**src/rtl/muldiv_unit.sv**
```systemverilog
// Multiply/divide unit with HI/LO result registers: multi-cycle mult/multu, radix-2 restoring div/divu, mthi/mtlo.
// Optional macro MDU_DIVZERO_EN adds a divzero flag and a single-cycle divide-by-zero completion.
module muldiv_unit #(
  parameter int MUL_CYCLES = 5
) (
  input  logic        clk,
  input  logic        rst,
  input  logic        start,
  input  logic [2:0]  op,
  input  logic [31:0] a,
  input  logic [31:0] b,
  output logic        busy,
  output logic        done,
  output logic [31:0] hi,
  output logic [31:0] lo
`ifdef MDU_DIVZERO_EN
  ,
  output logic        divzero
`endif
);

  localparam logic [2:0] IDLE = 3'd0;
  localparam logic [2:0] MUL  = 3'd1;
  localparam logic [2:0] DIV  = 3'd2;
  localparam logic [2:0] FIX  = 3'd3;
  localparam logic [2:0] DONE = 3'd4;

  logic [2:0]  state_q, state_d;
  logic [4:0]  cnt_q, cnt_d;
  logic [31:0] a_q, a_d, b_q, b_d;
  logic        sgn_q, sgn_d;
  logic [31:0] rem_q, rem_d, quo_q, quo_d;
  logic [31:0] hi_q, hi_d, lo_q, lo_d;
`ifdef MDU_DIVZERO_EN
  logic        dz_q, dz_d;
  logic        divzero_q, divzero_d;
`endif

  logic [63:0] ext_a, ext_b, prod;
  logic [31:0] dvs;
  logic [32:0] sub;

  // Sign-extending to 64 bits lets one truncated multiply serve both signed and unsigned.
  assign ext_a = {{32{sgn_q & a_q[31]}}, a_q};
  assign ext_b = {{32{sgn_q & b_q[31]}}, b_q};
  assign prod  = ext_a * ext_b;

  assign dvs = (sgn_q && b_q[31]) ? -b_q : b_q;
  // Partial remainder never exceeds the divisor magnitude, so bit 32 of the difference is the borrow.
  assign sub = {rem_q, quo_q[31]} - {1'b0, dvs};

  always_comb begin
    state_d = state_q;
    cnt_d   = cnt_q;
    a_d     = a_q;
    b_d     = b_q;
    sgn_d   = sgn_q;
    rem_d   = rem_q;
    quo_d   = quo_q;
    hi_d    = hi_q;
    lo_d    = lo_q;
`ifdef MDU_DIVZERO_EN
    dz_d      = dz_q;
    divzero_d = divzero_q;
`endif
    case (state_q)
      IDLE: begin
        if (start) begin
          case (op)
            3'b000, 3'b001: begin
              a_d     = a;
              b_d     = b;
              sgn_d   = ~op[0];
              cnt_d   = 5'(MUL_CYCLES - 1);
              state_d = MUL;
`ifdef MDU_DIVZERO_EN
              divzero_d = 1'b0;
`endif
            end
            3'b010, 3'b011: begin
              a_d     = a;
              b_d     = b;
              sgn_d   = ~op[0];
              rem_d   = '0;
              quo_d   = (!op[0] && a[31]) ? -a : a;
              cnt_d   = 5'd31;
              state_d = DIV;
`ifdef MDU_DIVZERO_EN
              divzero_d = 1'b0;
              dz_d      = (b == 32'd0);
              if (b == 32'd0) state_d = FIX;
`endif
            end
            3'b100:  hi_d = a;
            3'b101:  lo_d = a;
            default: ;
          endcase
        end
      end
      MUL: begin
        if (cnt_q == 5'd0) begin
          hi_d    = prod[63:32];
          lo_d    = prod[31:0];
          state_d = DONE;
        end else begin
          cnt_d = cnt_q - 5'd1;
        end
      end
      DIV: begin
        rem_d = sub[32] ? {rem_q[30:0], quo_q[31]} : sub[31:0];
        quo_d = {quo_q[30:0], ~sub[32]};
        if (cnt_q == 5'd0) state_d = FIX;
        else cnt_d = cnt_q - 5'd1;
      end
      FIX: begin
        hi_d    = (sgn_q && a_q[31]) ? -rem_q : rem_q;
        lo_d    = (sgn_q && (a_q[31] ^ b_q[31])) ? -quo_q : quo_q;
        state_d = DONE;
`ifdef MDU_DIVZERO_EN
        if (dz_q) begin
          hi_d      = a_q;
          lo_d      = 32'hFFFF_FFFF;
          divzero_d = 1'b1;
        end
`endif
      end
      DONE:    state_d = IDLE;
      default: state_d = IDLE;
    endcase
  end

  always_ff @(posedge clk) begin
    if (rst) begin
      state_q <= IDLE;
      cnt_q   <= '0;
      a_q     <= '0;
      b_q     <= '0;
      sgn_q   <= 1'b0;
      rem_q   <= '0;
      quo_q   <= '0;
      hi_q    <= '0;
      lo_q    <= '0;
`ifdef MDU_DIVZERO_EN
      dz_q      <= 1'b0;
      divzero_q <= 1'b0;
`endif
    end else begin
      state_q <= state_d;
      cnt_q   <= cnt_d;
      a_q     <= a_d;
      b_q     <= b_d;
      sgn_q   <= sgn_d;
      rem_q   <= rem_d;
      quo_q   <= quo_d;
      hi_q    <= hi_d;
      lo_q    <= lo_d;
`ifdef MDU_DIVZERO_EN
      dz_q      <= dz_d;
      divzero_q <= divzero_d;
`endif
    end
  end

  assign busy = (state_q == MUL) || (state_q == DIV) || (state_q == FIX);
  assign done = (state_q == DONE);
  assign hi   = hi_q;
  assign lo   = lo_q;
`ifdef MDU_DIVZERO_EN
  assign divzero = divzero_q;
`endif

endmodule

```
**config.mk**
```make
export PLATFORM = ihp-sg13g2
export DESIGN_NAME = muldiv_unit
export DESIGN_NICKNAME = d
export VERILOG_FILES = /design/src/rtl/muldiv_unit.sv
export SDC_FILE = /design/constraint.sdc
export NUM_CORES = 2
export LEC_CHECK = 0
export BUFFER_PORTS_ARGS = -buffer_cell sg13g2_buf_2
export CAP_MARGIN = 20
export CORE_UTILIZATION = 60
export DETAILED_ROUTE_END_ITERATION = 10
export GPL_TIMING_DRIVEN = 0
export HOLD_SLACK_MARGIN = 0.08
export PLACE_DENSITY = 0.76
export SLEW_MARGIN = 20
export SYNTH_ARGS = -nofsm -noshare
export SYNTH_HDL_FRONTEND = slang
export SYNTH_SLANG_ARGS = --single-unit
```
**constraint.sdc**
```tcl
create_clock -name clk -period 8 [get_ports clk]
set_clock_uncertainty 0.1 [all_clocks]
set_input_delay 1.2 -clock clk [delete_from_list [all_inputs] [get_ports clk]]
set_output_delay 1.2 -clock clk [all_outputs]
set_load 0.02 [all_outputs]
```
==> flow_summary.ini <==
[critical_path]
cp_common_cell = xnor2_1
cp_slowest_cell = o21ai_1
critPathKind = flip-flop to flip-flop
r2r-start = a_q[22]
crit_buf_inv = 19
slowest_delay_ps = 290
cp_max_fo = 8
critPathArrivalTime_ps = 7630
startpoint_type = flip-flop
reg2reg_depth = 52
end_kind = flip-flop
r2r-end = hi[29]
reg2reg_slack_ps = 390
critical_path.top_delay_family = buffers and inverters
cp_data_required_time_ps = 8010

[global_routing]
use_metal2_pct = 46.6
top_usage_layer = Metal2
grt_usage_pct = 21.1
grt_remaining_overflow = 0
antenna_found_initial = 1
grt_max_degree = 11
grt_use_metal3_pct = 32.2
metal4_usage_pct = 6.66
grt_pass1_wl_um = 606000
grt_pass1_vias = 78308

[power]
combPwrFrac_pct = 47.6
seqPwrFrac_pct = 31.7
switchingPower_mw = 1.75
power.internal_mw = 2.88
pwr-share-clk_pct = 20.7
power.share.switching_pct = 37.8
p_leak_nw = 5460
power_density_nw_per_um2 = 32.9
peakVddDrop_v = 0.00261

[run_status]
status = completed

[clocking]
cts_max_level = 2
clk_pin_slew_ps = 30
cts-root-buf = buf_16
clk_latency_ps = 260
postCtsHoldBufs = 0
cts.path.max_buffers = 3
clock-sinks = 201
cts_tree = built
numCtsBuffers = 31

[route]
ant_nets = 0
drt-wirelength-per-cell_um = 33.3
dr_wl_metal4_um = 73500
route.layer.metal2.wl_um = 173000
dr.pass1.iters = 6
wl_um = 432000
routed-wl-metal3_um = 178000
dr.first_iter.drc_count = 9906
viasPerCell = 6.81
route.detailed.drc = 0
dr_total_vias = 88484

[placed_design]
routabilityCongestion = 0.655
dpl_worst_slack_ps = -1370
placed_cells = 12804
port_buffers = 101
dp_hpwl_um = 374000

[timing]
worst_slew_margin_rel_pct = 75.3
min_period_ps = 7610
worst_pin_slew_ps = 620
drv_fanout = 0
setup_tns_ps = 0
hold_viol_final = 0
drv_slew = 0
clock.fmax_ghz = 0.131
fin_crit_sh_pct = 95.2
hold_ws_ps = 193
finalSetupViolations = 0
postLayoutSetupSlackWorst_ps = 385

[finish]
mostFrequentLayoutCells = nand2_1, xnor2_1, buf_1
fin_util_pct = 65.1
layout.cells.non_filler = 12986
n_antenna_cell = 0
syn_to_final_growth_pct = 8.03
drive_above_1_share_pct = 8.72
final_common_cell = nand2_1
final_nets = 13054

[worst_hold_path]
min_from = lo[25]
holdPathStages = 2
hold_path_end = lo[25]
worstHoldPathType = flip-flop to flip-flop

[yosys]
synthCells = 11897
synth_cell_types = 38
ys_seq_area_share_pct = 7.54
netlist_area_um2 = 131000
avgSynthCellArea_um2 = 11.0
synth-main-ff-cell = dfrbpq_1
ys_warn_count = 1
netlist_top_cells_area = xnor2_1, nand2_1, o21ai_1
yosysTopAreaCell = xnor2_1
synth_top_area_share_pct = 20.2
ys_seq_elements = 201

[die]
taps = 0
dieWidth_um = 502
core-area_um2 = 217000
die-area_um2 = 252000
ios = 136
die_y_um = 502
fp-row-count = 123
start_util_pct = 60.3

[flow_run]
max-cap-violations = 0
## flip-flops by register name, indices dropped and copies added (netlist names)
name	count
a_q	32
b_q	32
hi	32
lo	32
quo_q	32
rem_q	32
cnt_q	5
state_q	3
sgn_q	1
## cells in the mapped netlist, drive strengths merged, types with 37 or more instances
cell type,instances
nand2,2126
and2,272
and4,37
inv,246
nand2b,252
or2,225
a21oi,814
a22oi,305
nor2b,156
o21ai,1192
mux2,58
nand4,251
buf,1539
a221oi,109
a21o,281
nor2,806
dfrbpq,201
xnor2,1821
nor3,199
xor2,566
or3,74
nand3,226
and3,67
## worst max-delay path by stage
stage | from | to | slack [ps] | cells past startpoint
after floorplan | b_q[8] | hi[30] | 2620 | 45
after global placement | a_q[2] | hi[30] | 120 | 42
after detailed placement | a_q[7] | hi[30] | -1370 | 52
after CTS | a_q[0] | hi[29] | 6 | 50
after global routing | b_q[7] | hi[29] | -40 | 51
final | a_q[22] | hi[29] | 390 | 52
## final cells by class
class,instances,area (um^2)
clock buffers,34,1540
inverters,246,1350
multi-input cells,9910,102000
plain buffers,1538,17600
repair buffers,855,7300
flip-flops and latches,201,9850
tie cells,201,1460
clock inverters,1,5.44
fillers,12274,75500
## worst register-to-register path, delay by kind of cell, from the launching register on
kind                   cells  stage delay, ps
buffers and inverters     19            2680
XOR/XNOR                  13            1810
flip-flops                 1             250
AND/OR/NAND/NOR            4             600
AO/OA/AOI/OAI             16            1990
## power groups by stage
stage,Sequential (mW),Clock (mW),Combinational (mW)
final,1.47,0.961,2.21
after global routing,1.47,0.976,2.32
after CTS,1.47,0.942,2.09
after detailed placement,1.48,0,2.07
after global placement,1.48,0,1.93
after floorplan,1.49,0,1.38
## through the flow
step / instance area [um^2] / total power, mW
5_1_grt: 141000 / 4.77
6_report: 141000 / 4.64
4_1_cts: 139000 / 4.51
3_5_place_dp: 137000 / 3.56
2_1_floorplan: 132000 / 2.86
3_3_place_gp: 133000 / 3.41
## routing by layer
metal   vias up  share of wire [%]
Metal5        -                1.7
Metal2    39990                 40
Metal3     6949                 41
Metal4      676                 17
Metal1    40869                  -
## cell families (layout without fill, tap and decap cells)
kind of cell,after synthesis,in the layout,share of synthesized area [%]
compound gates,2701,2701,20.5
xor+xnor,2387,2387,26.5
buf+inv,1785,2674,14.5
flops,201,201,7.54
mux,58,58,0.805
other cells,1,201,0.00555
simple gates,4764,4764,30.2
## timing repair
item                       CTS  global route
pin swaps                   24           117
gates cloned                 0             0
setup endpoints to repair   24            12
setup buffers               28           119
resized for setup           54           250
(Power assumes the default switching activity.)
